==> src/rtl/i2c_bus_monitor.sv <==
// ---------------------------------------------------------------------------
// i2c_bus_monitor
//
// Passive I2C bus monitor. It watches the raw SCL/SDA wires, conditions them
// (2-flop synchronizer plus a run-length glitch filter), and decodes START,
// repeated START, STOP and 9-bit byte frames. Each bus event becomes one
// 13-bit record pushed into a small circular FIFO. The FIFO is read through
// a valid/ready handshake.
//
// Ports
//   clk            system clock (only clock)
//   rst_n          synchronous, active-low reset
//   scl_i, sda_i   raw bus lines, asynchronous to clk
//   rec_valid_o    FIFO head holds a record
//   rec_ready_i    consumer accepts the head when valid & ready
//   rec_kind_o     0 START, 1 RSTART, 2 BYTE, 3 STOP
//   rec_data_o     byte value (MSB first on the bus), 0 for non-BYTE
//   rec_ack_o      9th-bit SDA level (0 ACK, 1 NACK), 0 for non-BYTE
//   rec_is_addr_o  BYTE is the first byte after START/RSTART
//   rec_op_o       R/W bit (rec_data_o[0]) of an address byte, else 0
//   bus_busy_o     high from START until STOP
//   overflow_o     sticky: a record was dropped because the FIFO was full
//   frame_err_o    sticky: START/STOP arrived with a partial byte collected
// ---------------------------------------------------------------------------
module i2c_bus_monitor #(
   parameter int FIFO_DEPTH    = 8,
   parameter int GLITCH_CYCLES = 2
) (
   input  logic       clk,
   input  logic       rst_n,
   input  logic       scl_i,
   input  logic       sda_i,
   output logic       rec_valid_o,
   input  logic       rec_ready_i,
   output logic [1:0] rec_kind_o,
   output logic [7:0] rec_data_o,
   output logic       rec_ack_o,
   output logic       rec_is_addr_o,
   output logic       rec_op_o,
   output logic       bus_busy_o,
   output logic       overflow_o,
   output logic       frame_err_o
);

   localparam int PTR_W = $clog2(FIFO_DEPTH);
   localparam int CNT_W = PTR_W + 1;
   localparam int FLT_W = $clog2(GLITCH_CYCLES + 1);

   localparam logic [1:0] KIND_START  = 2'd0;
   localparam logic [1:0] KIND_RSTART = 2'd1;
   localparam logic [1:0] KIND_BYTE   = 2'd2;
   localparam logic [1:0] KIND_STOP   = 2'd3;

   typedef struct packed {
      logic [1:0] kind;
      logic [7:0] data;
      logic       ack;
      logic       is_addr;
      logic       op;
   } rec_t;

   typedef enum logic [1:0] {
      ST_IDLE = 2'd0,
      ST_ADDR = 2'd1,
      ST_DATA = 2'd2
   } state_t;

   // ------------------------------------------------------------------------
   // Input conditioning: index 0 is SCL, index 1 is SDA. Both lines share an
   // identical pipeline so that a simultaneous pin change reaches the
   // filtered levels in the same cycle.
   // ------------------------------------------------------------------------
   logic [1:0] line_raw;
   logic [1:0] line_filt;

   assign line_raw = {sda_i, scl_i};

   generate
      for (genvar gi = 0; gi < 2; gi++) begin : g_cond
         logic             meta_reg;
         logic             sync_reg;
         logic             filt_reg;
         logic [FLT_W-1:0] cnt_reg;

         always_ff @(posedge clk) begin
            if (!rst_n) begin
               meta_reg <= 1'b1;
               sync_reg <= 1'b1;
               filt_reg <= 1'b1;
               cnt_reg  <= '0;
            end else begin
               meta_reg <= line_raw[gi];
               sync_reg <= meta_reg;
               // Count consecutive samples that disagree with the filtered
               // level; any agreeing sample restarts the run.
               if (sync_reg == filt_reg) begin
                  cnt_reg <= '0;
               end else if (cnt_reg == FLT_W'(GLITCH_CYCLES - 1)) begin
                  filt_reg <= sync_reg;
                  cnt_reg  <= '0;
               end else begin
                  cnt_reg <= cnt_reg + 1'b1;
               end
            end
         end

         assign line_filt[gi] = filt_reg;
      end
   endgenerate

   // ------------------------------------------------------------------------
   // Edge detection on the filtered levels
   // ------------------------------------------------------------------------
   logic scl_f;
   logic sda_f;
   logic scl_prev_reg;
   logic sda_prev_reg;
   logic scl_rise;
   logic sda_fall;
   logic sda_rise;
   logic scl_held_high;
   logic start_det;
   logic stop_det;

   assign scl_f = line_filt[0];
   assign sda_f = line_filt[1];

   always_ff @(posedge clk) begin
      if (!rst_n) begin
         scl_prev_reg <= 1'b1;
         sda_prev_reg <= 1'b1;
      end else begin
         scl_prev_reg <= scl_f;
         sda_prev_reg <= sda_f;
      end
   end

   assign scl_rise      = scl_f & ~scl_prev_reg;
   assign sda_fall      = ~sda_f & sda_prev_reg;
   assign sda_rise      = sda_f & ~sda_prev_reg;
   // SCL must be high both before and after the SDA edge; this also rules
   // out START/STOP when SCL and SDA change in the same cycle.
   assign scl_held_high = scl_f & scl_prev_reg;
   assign start_det     = sda_fall & scl_held_high;
   assign stop_det      = sda_rise & scl_held_high;

   // ------------------------------------------------------------------------
   // Frame FSM
   // ------------------------------------------------------------------------
   state_t     state_reg;
   logic [3:0] bit_cnt_reg;
   logic [7:0] shift_reg;
   logic       busy_reg;
   logic       frame_err_reg;

   // Push request decoded from the current state and this cycle's strobes.
   // It is written into the FIFO on the same clock edge that advances the
   // FSM, so the record is visible one cycle after the strobe.
   logic push_en;
   rec_t push_rec;

   always_comb begin
      push_en  = 1'b0;
      push_rec = '0;
      if (stop_det) begin
         push_en       = 1'b1;
         push_rec.kind = KIND_STOP;
      end else if (start_det) begin
         push_en       = 1'b1;
         push_rec.kind = (state_reg == ST_IDLE) ? KIND_START : KIND_RSTART;
      end else if (scl_rise && (state_reg != ST_IDLE) && (bit_cnt_reg == 4'd8)) begin
         push_en          = 1'b1;
         push_rec.kind    = KIND_BYTE;
         push_rec.data    = shift_reg;
         push_rec.ack     = sda_f;
         push_rec.is_addr = (state_reg == ST_ADDR);
         push_rec.op      = (state_reg == ST_ADDR) ? shift_reg[0] : 1'b0;
      end
   end

   always_ff @(posedge clk) begin
      if (!rst_n) begin
         state_reg     <= ST_IDLE;
         bit_cnt_reg   <= 4'd0;
         shift_reg     <= 8'h00;
         busy_reg      <= 1'b0;
         frame_err_reg <= 1'b0;
      end else if (stop_det) begin
         // A partially collected byte is dropped silently but flagged.
         if (bit_cnt_reg != 4'd0) frame_err_reg <= 1'b1;
         state_reg   <= ST_IDLE;
         bit_cnt_reg <= 4'd0;
         busy_reg    <= 1'b0;
      end else if (start_det) begin
         if (bit_cnt_reg != 4'd0) frame_err_reg <= 1'b1;
         state_reg   <= ST_ADDR;
         bit_cnt_reg <= 4'd0;
         busy_reg    <= 1'b1;
      end else if (scl_rise && (state_reg != ST_IDLE)) begin
         if (bit_cnt_reg == 4'd8) begin
            // 9th rise: ACK bit sampled, byte record pushed above.
            bit_cnt_reg <= 4'd0;
            state_reg   <= ST_DATA;
         end else begin
            shift_reg   <= {shift_reg[6:0], sda_f};
            bit_cnt_reg <= bit_cnt_reg + 4'd1;
         end
      end
   end

   assign bus_busy_o  = busy_reg;
   assign frame_err_o = frame_err_reg;

   // ------------------------------------------------------------------------
   // Record FIFO
   // ------------------------------------------------------------------------
   rec_t             mem [FIFO_DEPTH];
   logic [PTR_W-1:0] wr_ptr_reg;
   logic [PTR_W-1:0] rd_ptr_reg;
   logic [CNT_W-1:0] count_reg;
   logic             overflow_reg;
   logic             fifo_full;
   logic             pop;
   logic             push_ok;
   rec_t             head;

   assign fifo_full   = (count_reg == CNT_W'(FIFO_DEPTH));
   assign rec_valid_o = (count_reg != '0);
   assign pop         = rec_valid_o & rec_ready_i;
   // When full, a simultaneous pop frees the slot the push will take.
   assign push_ok     = push_en & (~fifo_full | pop);

   // Storage has no reset so it maps onto plain RAM.
   always_ff @(posedge clk) begin
      if (push_ok) mem[wr_ptr_reg] <= push_rec;
   end

   always_ff @(posedge clk) begin
      if (!rst_n) begin
         wr_ptr_reg   <= '0;
         rd_ptr_reg   <= '0;
         count_reg    <= '0;
         overflow_reg <= 1'b0;
      end else begin
         // Power-of-two depth: pointers wrap by natural overflow.
         if (push_ok) wr_ptr_reg <= wr_ptr_reg + 1'b1;
         if (pop)     rd_ptr_reg <= rd_ptr_reg + 1'b1;
         case ({push_ok, pop})
            2'b10:   count_reg <= count_reg + 1'b1;
            2'b01:   count_reg <= count_reg - 1'b1;
            default: count_reg <= count_reg;
         endcase
         if (push_en && fifo_full && !pop) overflow_reg <= 1'b1;
      end
   end

   assign overflow_o = overflow_reg;

   // Head fields are forced to 0 while empty so the outputs read 0 after
   // reset even though the storage itself is not cleared.
   assign head          = mem[rd_ptr_reg];
   assign rec_kind_o    = rec_valid_o ? head.kind    : 2'd0;
   assign rec_data_o    = rec_valid_o ? head.data    : 8'h00;
   assign rec_ack_o     = rec_valid_o ? head.ack     : 1'b0;
   assign rec_is_addr_o = rec_valid_o ? head.is_addr : 1'b0;
   assign rec_op_o      = rec_valid_o ? head.op      : 1'b0;

endmodule

==> config.mk <==
export PLATFORM = ihp-sg13g2
export DESIGN_NAME = i2c_bus_monitor
export DESIGN_NICKNAME = d
export VERILOG_FILES = /design/src/rtl/i2c_bus_monitor.sv
export SDC_FILE = /design/constraint.sdc
export NUM_CORES = 1
export LEC_CHECK = 0
export BUFFER_PORTS_ARGS = -buffer_cell sg13g2_buf_4
export CAP_MARGIN = 20
export CORE_ASPECT_RATIO = 0.75
export CORE_MARGIN = 25
export CORE_UTILIZATION = 50
export DETAILED_ROUTE_END_ITERATION = 6
export GPL_TIMING_DRIVEN = 0
export PLACE_DENSITY_LB_ADDON = 0.05
export SYNTH_ARGS = -nofsm -noshare
export SYNTH_HDL_FRONTEND = slang
export SYNTH_SLANG_ARGS = --single-unit
==> constraint.sdc <==
create_clock -name clk -period 1.6 [get_ports clk]
set_input_delay 0.16 -clock clk [delete_from_list [all_inputs] [get_ports clk]]
set_output_delay 0.16 -clock clk [all_outputs]
set_load 0.01 [all_outputs]
==> results of run 1 <==
==> metal layers <==
metal | part of all wire, % | track usage [%]
Metal2 | 52 | 16.5
Metal3 | 46 | 11.9
Metal4 | 1.3 | 0.118
Metal5 | 0 | 0
==> area by class of cell <==
type	instances	area, sq um
repair buffers	65	907
multi-input cells	324	4820
clock inverters	14	76.2
tie cells	146	1060
fillers	1183	8640
inverters	9	50.8
clock buffers	49	1500
flip-flops and latches	146	7160
plain buffers	47	737
==> per-stage QoR <==
step           hold slack, ns  instance area [sq um]
6_report               0.0692                  16300
5_1_grt                0.0583                  16300
4_1_cts                0.0457                  16100
3_5_place_dp            0.258                  14200
3_3_place_gp            0.250                  14100
2_1_floorplan           0.240                  13800
==> repair_timing <==
action	CTS	global route
endpoints found under the setup margin	104	80
hold buffers	2	0
setup buffers	14	6
gates resized for setup	41	31
pin swaps	5	3
hold endpoints to repair	2	0
==> layout by cell type (no fill, tap or decap), drive strengths merged, types with 7 or more instances in the layout <==
master / instances
buf: 159
tiehi: 146
dfrbpq: 146
mux2: 119
nand2: 28
a21oi: 28
mux4: 26
nand2b: 24
and2: 24
inv: 23
nor2: 22
nand3: 14
o21ai: 7
nor2b: 7
==> power by group through the flow <==
stage / Combinational, W / Sequential (W) / Clock [W]
5_1_grt: 0.000352 / 0.00497 / 0.00453
2_1_floorplan: 0.000197 / 0.00500 / 0
4_1_cts: 0.000297 / 0.00497 / 0.00433
6_report: 0.000319 / 0.00497 / 0.00429
3_5_place_dp: 0.000286 / 0.00501 / 0
3_3_place_gp: 0.000273 / 0.00501 / 0
==> tightest hold or removal path: stages <==
cell and delay [ns]:
buf_4 0.06, and2_1 0.07, mux2_1 0.11
==> kinds of logic after synthesis <==
kind of cell | Yosys count | synth area share [%]
mux | 145 | 24.8
compound gates | 38 | 2.83
simple gates | 132 | 9.04
xor+xnor | 9 | 1.03
flops | 146 | 56.3
buf+inv | 60 | 6.01
other cells | 1 | 0.0571
==> path summary, 6_finish.rpt <==
kind / to / slack [ns] / startpoint
max: mem[7][8] / 0.06 / bit_cnt_reg[0]
min: count_reg[0] / 0.07 / rst_n
max reg2reg: mem[7][8] / 0.06 / bit_cnt_reg[0]
min reg2reg: g_cond[1].cnt_reg[0] / 0.26 / g_cond[1].cnt_reg[0]
==> reports/metrics.yaml, run 1 <==
drv_slew: 0
synth_top_area_share_pct: 56.3
ff2ff_path_depth: 12
cts-buffers-inserted: 49
cap_violations: 0
die_w_um: 234
synth-seq-area-share_pct: 56.3
crit_type: "reg2reg"
synth-warning-count: 1
drcViolationCount: 0
vias_per_cell: 5.49
route.metal4.wl_um: 282
first_global_vias: 4916
p_int_w: 0.00809
insertion_delay_ns: 0.38
total_power_w: 0.00958
worst_setup_path_start_kind: "register"
synth_area_leader_cell: "dfrbpq_1"
leakage_nw: 658
synth_ff_type: "dfrbpq_1"
dpl_worst_slack_ns: -0.405
switchingPower_w: 0.00149
io_pins: 22
crit_buf_inv: 7
tritoncts: "built"
synthTopCellsByArea: "dfrbpq_1 (56%), mux2_1 (17%), mux4_1 (7.8%)"
utilization_pct: 65.4
peakVddDrop_mv: 8.86
p_per_area_nw_per_um2: 588
core-area_sq_um: 25000
critPathTopFamily: "buffers and inverters"
wl_per_cell_um: 28.0
wirelength_metal2_mm: 11.7
grt_max_degree: 17
route.vias.total: 4394
tightest_slew_ns: 0.375
final.setup.worst_slack_ns: 0.0573
final_layout_size_suffix_gt1_share_pct: 17.1
cp_num_cells: 12
fmax_ghz: 0.648
finalSetupTns_ns: 0
clk_pin_slew_ns: 0.02
synth_common_cells: "dfrbpq_1 (146), mux2_1 (119), nand2_1 (28), a21oi_1 (27), mux4_1 (26)"
critPathCaptureType: "register"
wl_metal3_mm: 10.4
tapCellCount: 0
min_path_type: "in2reg"
io_buffers: 21
switching_share_pct: 15.6
critPathMaxStageDelay_ns: 0.18
fin_crit_sh_pct: 96.4
violations: "fanout limit"
ys_ff_latch: 146
crit_fanout: 8
relSlewSlack_pct: 85.0
syn_inst: 531
nets: 793
skew_ns: 0.0138
place.gp.congestion: 0.464
area_growth_pct: 28.3
grt_pass1_wl_mm: 35.1
antenna_found_initial: 0
num_rows: 36
p_clk_share_pct: 44.8
setup_viol: 0
seq_power_share_pct: 51.9
combinationalPowerShare_pct: 3.3
syn-cell-area_sq_um: 12700
required_ns: 1.86
synth_cell_types: 33
first_pass_iters: 4
layoutNonFillerInstCount: 800
syn_avg_cell_area_sq_um: 23.9
period_minus_slack_ns: 1.54
final_hold_viol_count: 0
antenna_cells: 0
die_h_um: 188
routed_wl_mm: 22.4
hold_path_depth: 3
arrival_ns: 1.80
start_util_pct: 50.9
largest_reg_flops: 104
outcome: "complete, but fails checks"
cp_cell_sequence: "buf_8 > nor3_2 > nand4_1 > buf_4 > a21oi_2 > buf_8 > buf_8 > nand3_1 > buf_8 > buf_16 > buf_8 > mux2_1"
fanout_violations: 1
cts_max_path_buffers: 3
dr.first_iter.drc_count: 181
grt_remaining_overflow: 0
ant_nets: 0
grt.total_usage_pct: 7.03
clock_sinks: 146
htree_levels: 5
yosysMostFrequentCell: "dfrbpq_1"
clock-root-buffer: "buf_8"
place_inst: 719
cpMostUsedCell: "buf_8"
dp_hpwl_mm: 16.1
dieArea_sq_um: 44000
slowest_stage: "dfrbpq_2"
No activity file was read; power rests on OpenSTA's default activity.
==> run 2: changes to the inputs <==
--- a/config.mk
+++ b/config.mk
@@ -13,6 +13,7 @@
 export DETAILED_ROUTE_END_ITERATION = 6
 export GPL_TIMING_DRIVEN = 0
 export PLACE_DENSITY_LB_ADDON = 0.05
+export SETUP_SLACK_MARGIN = 0.1
 export SYNTH_ARGS = -nofsm -noshare
 export SYNTH_HDL_FRONTEND = slang
 export SYNTH_SLANG_ARGS = --single-unit
==> reports/metrics.yaml, run 2 (same netlist as run 1, synthesis figures left out) <==
io_buffers: 21  # unchanged
die_h_um: 188  # unchanged
drv_slew: 0  # unchanged
vias_per_cell: 5.45  # -0.80%
place_inst: 719  # unchanged
final_hold_viol_count: 0  # unchanged
ant_nets: 0  # unchanged
utilization_pct: 68.5  # +3.2 points
crit_fanout: 8  # unchanged
place.gp.congestion: 0.464  # unchanged
routed_wl_mm: 22.9  # +2.0%
fin_crit_sh_pct: 96.6  # +0.19 points
clock-root-buffer: "buf_8"
cts_max_path_buffers: 3  # unchanged
grt_remaining_overflow: 0  # unchanged
core-area_sq_um: 25000  # unchanged
clk_pin_slew_ns: 0.02  # about the same
largest_reg_flops: 104  # unchanged
relSlewSlack_pct: 85.0  # about the same
first_pass_iters: 4  # unchanged
start_util_pct: 50.9  # unchanged
fanout_violations: 1  # unchanged
first_global_vias: 4945  # +0.59%
insertion_delay_ns: 0.38  # about the same
cts-buffers-inserted: 49  # unchanged
route.vias.total: 4495  # +2.3%
final.setup.worst_slack_ns: 0.0543  # -0.00298 ns
min_path_type: "in2reg"
outcome: "complete, but fails checks"
wl_per_cell_um: 27.7  # -1.1%
tightest_slew_ns: 0.375  # -0.000115 ns
violations: "fanout limit"
drcViolationCount: 0  # unchanged
peakVddDrop_mv: 8.56  # -3.4%
critPathCaptureType: "register"
dr.first_iter.drc_count: 177  # -2.2%
clock_sinks: 146  # unchanged
finalSetupTns_ns: 0  # unchanged
worst_setup_path_start_kind: "register"
crit_type: "reg2reg"
fmax_ghz: 0.647  # -0.19%
layoutNonFillerInstCount: 825  # +3.1%
area_growth_pct: 34.5
htree_levels: 5  # unchanged
grt.total_usage_pct: 7.04  # about the same
final_cell_mix: "tiehi (146), dfrbpq_1 (143), mux2_1 (119), buf_8 (53), buf_1 (47)"
antenna_cells: 0  # unchanged
final_layout_size_suffix_gt1_share_pct: 20.2  # +3.1 points
p_per_area_nw_per_um2: 563  # -4.1%
arrival_ns: 1.80  # about the same
grt_pass1_wl_mm: 35.1  # +0.21%
total_power_w: 0.00963  # +0.54%
required_ns: 1.86  # about the same
tapCellCount: 0  # unchanged
dieArea_sq_um: 44000  # unchanged
skew_ns: 0.0161  # +0.00229 ns
setup_viol: 0  # unchanged
num_rows: 36  # unchanged
io_pins: 22  # unchanged
tritoncts: "built"
nets: 818  # +3.2%
dp_hpwl_mm: 16.1  # unchanged
final_common_cell: "tiehi"
dpl_worst_slack_ns: -0.405  # unchanged
leakage_nw: 633  # -3.8%
antenna_found_initial: 0  # unchanged
period_minus_slack_ns: 1.55  # +0.00298 ns
cap_violations: 0  # unchanged
grt_setup_unrepaired: "yes"
grt_max_degree: 17  # unchanged
die_w_um: 234  # unchanged
run 2: final timing paths:
check	cells after the start	endpoint	slack, ns	start
setup / recovery	12	mem[7][8]	0.05	bit_cnt_reg[0]
hold / removal	3	count_reg[0]	0.07	rst_n
hold reg to reg	1	g_cond[1].cnt_reg[0]	0.26	g_cond[1].cnt_reg[0]
setup reg to reg	12	mem[7][8]	0.05	bit_cnt_reg[0]
run 2: metal layers:
layer | wire, um | global-route usage [%] | vias to the layer above
Metal1 | - | - | 2439
Metal2 | 12100 | 16.6 | 2010
Metal3 | 10600 | 12.0 | 46
Metal4 | 183 | 0 | 0
Metal5 | 0 | 0 | -
run 2: what timing repair did:
item / 4_1_cts / 5_1_grt
endpoints found under the hold margin: 2 / 0
gates resized for setup: 88 / 54
gates cloned: 0 / 0
endpoints found under the setup margin: 107 / 105
hold buffers: 2 / 0
setup buffers: 19 / 22
pin swaps: 7 / 11
run 2: cell type report:
type | instances | area (sq um)
clock buffer | 49 | 1500
multi-input combinational | 324 | 4890
sequential | 146 | 7160
timing repair buffer | 86 | 1410
inverter | 9 | 50.8
fill | 1112 | 7850
buffer | 51 | 951
clock inverter | 14 | 76.2
tie | 146 | 1060
run 2: power breakdown:
part	switching, W	internal [W]
registers	0.00000840	0.00496
clock network	0.00132	0.00299
logic	0.000192	0.000169
total	0.00152	0.00812
run 2: critical path: stages (launching register included):
cell and delay (ns):
dfrbpq_2 0.18, buf_8 0.07, nor3_2 0.12, nand4_1 0.12, buf_4 0.11, a21oi_2 0.11, buf_8 0.11, buf_16 0.07
nand3_1 0.13, buf_8 0.13, buf_16 0.08, buf_16 0.08, mux2_1 0.13
run 2: stage by stage:
stage | instance area (sq um) | hold WS (ns)
after global placement | 14100 | 0.250
after CTS | 16500 | 0.0457
after floorplan | 13800 | 0.240
after global routing | 17100 | 0.0588
final | 17100 | 0.0677
after detailed placement | 14200 | 0.258
==> run 3: changes to the inputs <==
--- a/config.mk
+++ b/config.mk
@@ -9,7 +9,8 @@
 export CAP_MARGIN = 20
 export CORE_ASPECT_RATIO = 0.75
 export CORE_MARGIN = 25
-export CORE_UTILIZATION = 50
+export CORE_UTILIZATION = 55
+export CTS_BUF_LIST = sg13g2_buf_4 sg13g2_buf_8 sg13g2_buf_16
 export DETAILED_ROUTE_END_ITERATION = 6
 export GPL_TIMING_DRIVEN = 0
 export PLACE_DENSITY_LB_ADDON = 0.05
==> constraint.sdc (replaced) <==
create_clock -name clk -period 1.6 [get_ports clk]
set_input_delay 0.16 -clock clk [delete_from_list [all_inputs] [get_ports clk]]
set_output_delay 0.16 -clock clk [all_outputs]
set_load 0.1 [all_outputs]
==> reports/metrics.yaml, run 3 (same netlist as run 1, synthesis figures left out) <==
outcome: "complete, but fails checks"
violations: "fanout limit"
first_pass_iters: 4  # unchanged
largest_reg_flops: 104  # unchanged
finalSetupTns_ns: 0  # unchanged
final_layout_size_suffix_gt1_share_pct: 21.7  # +1.4 points
place.gp.congestion: 0.468  # +0.84%
die_w_um: 226  # -3.7%
tightest_slew_ns: 0.359  # -0.0156 ns
critPathMaxStageDelay_ns: 0.18  # about the same
final_cell_mix: "tiehi (146), dfrbpq_1 (145), mux2_1 (119), buf_8 (60), buf_1 (39)"
grt_pass1_wl_mm: 35.4  # +0.64%
tritoncts: "built"
total_power_w: 0.00965  # +0.20%
critPathTopFamily: "buffers and inverters"
seq_power_share_pct: 51.5  # about the same
critPathCaptureType: "register"
drv_slew: 0  # unchanged
leakage_nw: 496  # -22%
whs_ns: 0.0684  # +0.000711 ns
first_global_vias: 4967  # +0.44%
drcViolationCount: 0  # unchanged
die_h_um: 182  # -3.4%
p_per_area_nw_per_um2: 558  # -0.93%
htree_levels: 5  # unchanged
wl_per_cell_um: 28.1  # +1.3%
cpMostUsedCell: "buf_16"
period_minus_slack_ns: 1.53  # -0.0180 ns
cp_cell_sequence: "buf_8 > nor3_2 > nand4_1 > buf_4 > a21oi_2 > buf_8 > buf_16 > nand3_1 > buf_4 > buf_16 > buf_16 > mux2_1"
grt.total_usage_pct: 7.54  # +0.50 points
layoutNonFillerInstCount: 826  # +0.12%
setup_viol: 0  # unchanged
core-area_sq_um: 22500  # -10%
required_ns: 1.84  # -0.02 ns
dr.first_iter.drc_count: 223  # +26%
antenna_cells: 0  # unchanged
place_inst: 719  # unchanged
tapCellCount: 0  # unchanged
fmax_ghz: 0.655  # +1.2%
r2r_start: "bit_cnt_reg[0]"
p_int_w: 0.00812  # about the same
timing.rr.end: "mem[0][9]"
switching_share_pct: 15.8  # +0.10 points
clk_pin_slew_ns: 0.03  # about the same
crit_buf_inv: 7  # unchanged
grt_remaining_overflow: 0  # unchanged
cap_violations: 0  # unchanged
num_rows: 34  # -5.6%
area_growth_pct: 36.1
slowest_stage: "dfrbpq_1"
r2r_setup_slack_ns: 0.07  # +0.02 ns
p_clk_share_pct: 44.4  # -0.3 points
cts_max_path_buffers: 3  # unchanged
combinationalPowerShare_pct: 4.1  # +0.4 points
crit_fanout: 8  # unchanged
grt_setup_unrepaired: "yes"
insertion_delay_ns: 0.37  # about the same
clock-root-buffer: "buf_8"
worstHoldStart: "rst_n"
arrival_ns: 1.77  # -0.03 ns
min_path_type: "in2reg"
fanout_violations: 1  # unchanged
antenna_found_initial: 0  # unchanged
relSlewSlack_pct: 85.7  # +0.62 points
dp_hpwl_mm: 15.9  # -1.6%
hold_end: "count_reg[0]"
route.vias.total: 4576  # +1.8%
fin_crit_sh_pct: 95.5  # -1.1 points
ant_nets: 0  # unchanged
utilization_pct: 77.0  # +8.5 points
seq_area_sq_um: 7150  # about the same
switchingPower_w: 0.00153  # +0.85%
io_buffers: 21  # unchanged
peakVddDrop_mv: 5.64  # -34%
fill_cells: 793  # -29%
crit_type: "reg2reg"
start_util_pct: 56.6  # +5.7 points
final_hold_viol_count: 0  # unchanged
vias_per_cell: 5.54  # +1.7%
skew_ns: 0.00670  # -0.00937 ns
grt_max_degree: 17  # unchanged
hold_path_depth: 3  # unchanged
io_pins: 22  # unchanged
ff2ff_path_depth: 12  # unchanged
nets: 819  # +0.12%
final_common_cell: "tiehi"
cts-buffers-inserted: 49  # unchanged
worst_setup_path_start_kind: "register"
dieArea_sq_um: 41000  # -7.0%
multiInputGateArea_sq_um: 4910  # +0.48%
routed_wl_mm: 23.2  # +1.4%
clock_sinks: 146  # unchanged
## run 3: area by class of cell
cell class | instances | share of cell area [%]
buffer | 51 | 5.56
clock buffer | 49 | 8.70
clock inverter | 14 | 0.441
inverter | 9 | 0.294
multi-input combinational | 324 | 28.4
sequential | 146 | 41.4
tie | 146 | 6.13
timing repair buffer | 87 | 9.12
## run 3: stage by stage
step | setup WS (ns) | instance area [sq um]
3_5_place_dp | -0.402 | 14300
3_3_place_gp | -0.0702 | 14100
2_1_floorplan | 0.147 | 13800
4_1_cts | 0.0654 | 16600
5_1_grt | -0.0273 | 17300
6_report | 0.0723 | 17300
## run 3: worst max-delay path by stage
stage	from	to	slack, ns	cells past startpoint
floorplan	register	rec_data_o[0]	0.15	5
global placement	register	rec_data_o[7]	-0.07	6
detailed placement	bit_cnt_reg[0]	mem[0][9]	-0.40	12
CTS	register	rec_data_o[7]	0.07	7
global route	bit_cnt_reg[0]	mem[0][9]	-0.03	12
finish	bit_cnt_reg[0]	mem[0][9]	0.07	12
## run 3: timing repair
item,CTS,global route
gates resized for setup,94,56
setup endpoints to repair,115,106
gates cloned,0,0
pin swaps,9,18
hold buffers,2,0
endpoints found under the hold margin,2,0
setup buffers,20,22
## run 3: power groups by stage
stage | combinational (W) | clock (W) | sequential (W)
2_1_floorplan | 0.000233 | 0 | 0.00500
3_3_place_gp | 0.000303 | 0 | 0.00501
3_5_place_dp | 0.000321 | 0 | 0.00501
4_1_cts | 0.000375 | 0.00431 | 0.00497
5_1_grt | 0.000432 | 0.00451 | 0.00497
6_report | 0.000401 | 0.00429 | 0.00497
## run 3: per-layer routing
layer / GRT usage (%) / wire (um) / vias to the layer above / share of wire (%)
Metal3: 11.9 / 9900 / 88 / 43
Metal2: 18.9 / 12800 / 2055 / 55
Metal4: 0.117 / 443 / 0 / 1.9
Metal5: 0 / 0 / - / 0
Metal1: - / - / 2433 / -
## run 3: tightest hold or removal path, cell delays in order
cell and delay [ns]:
buf_4 0.06, and2_1 0.07, mux2_1 0.10
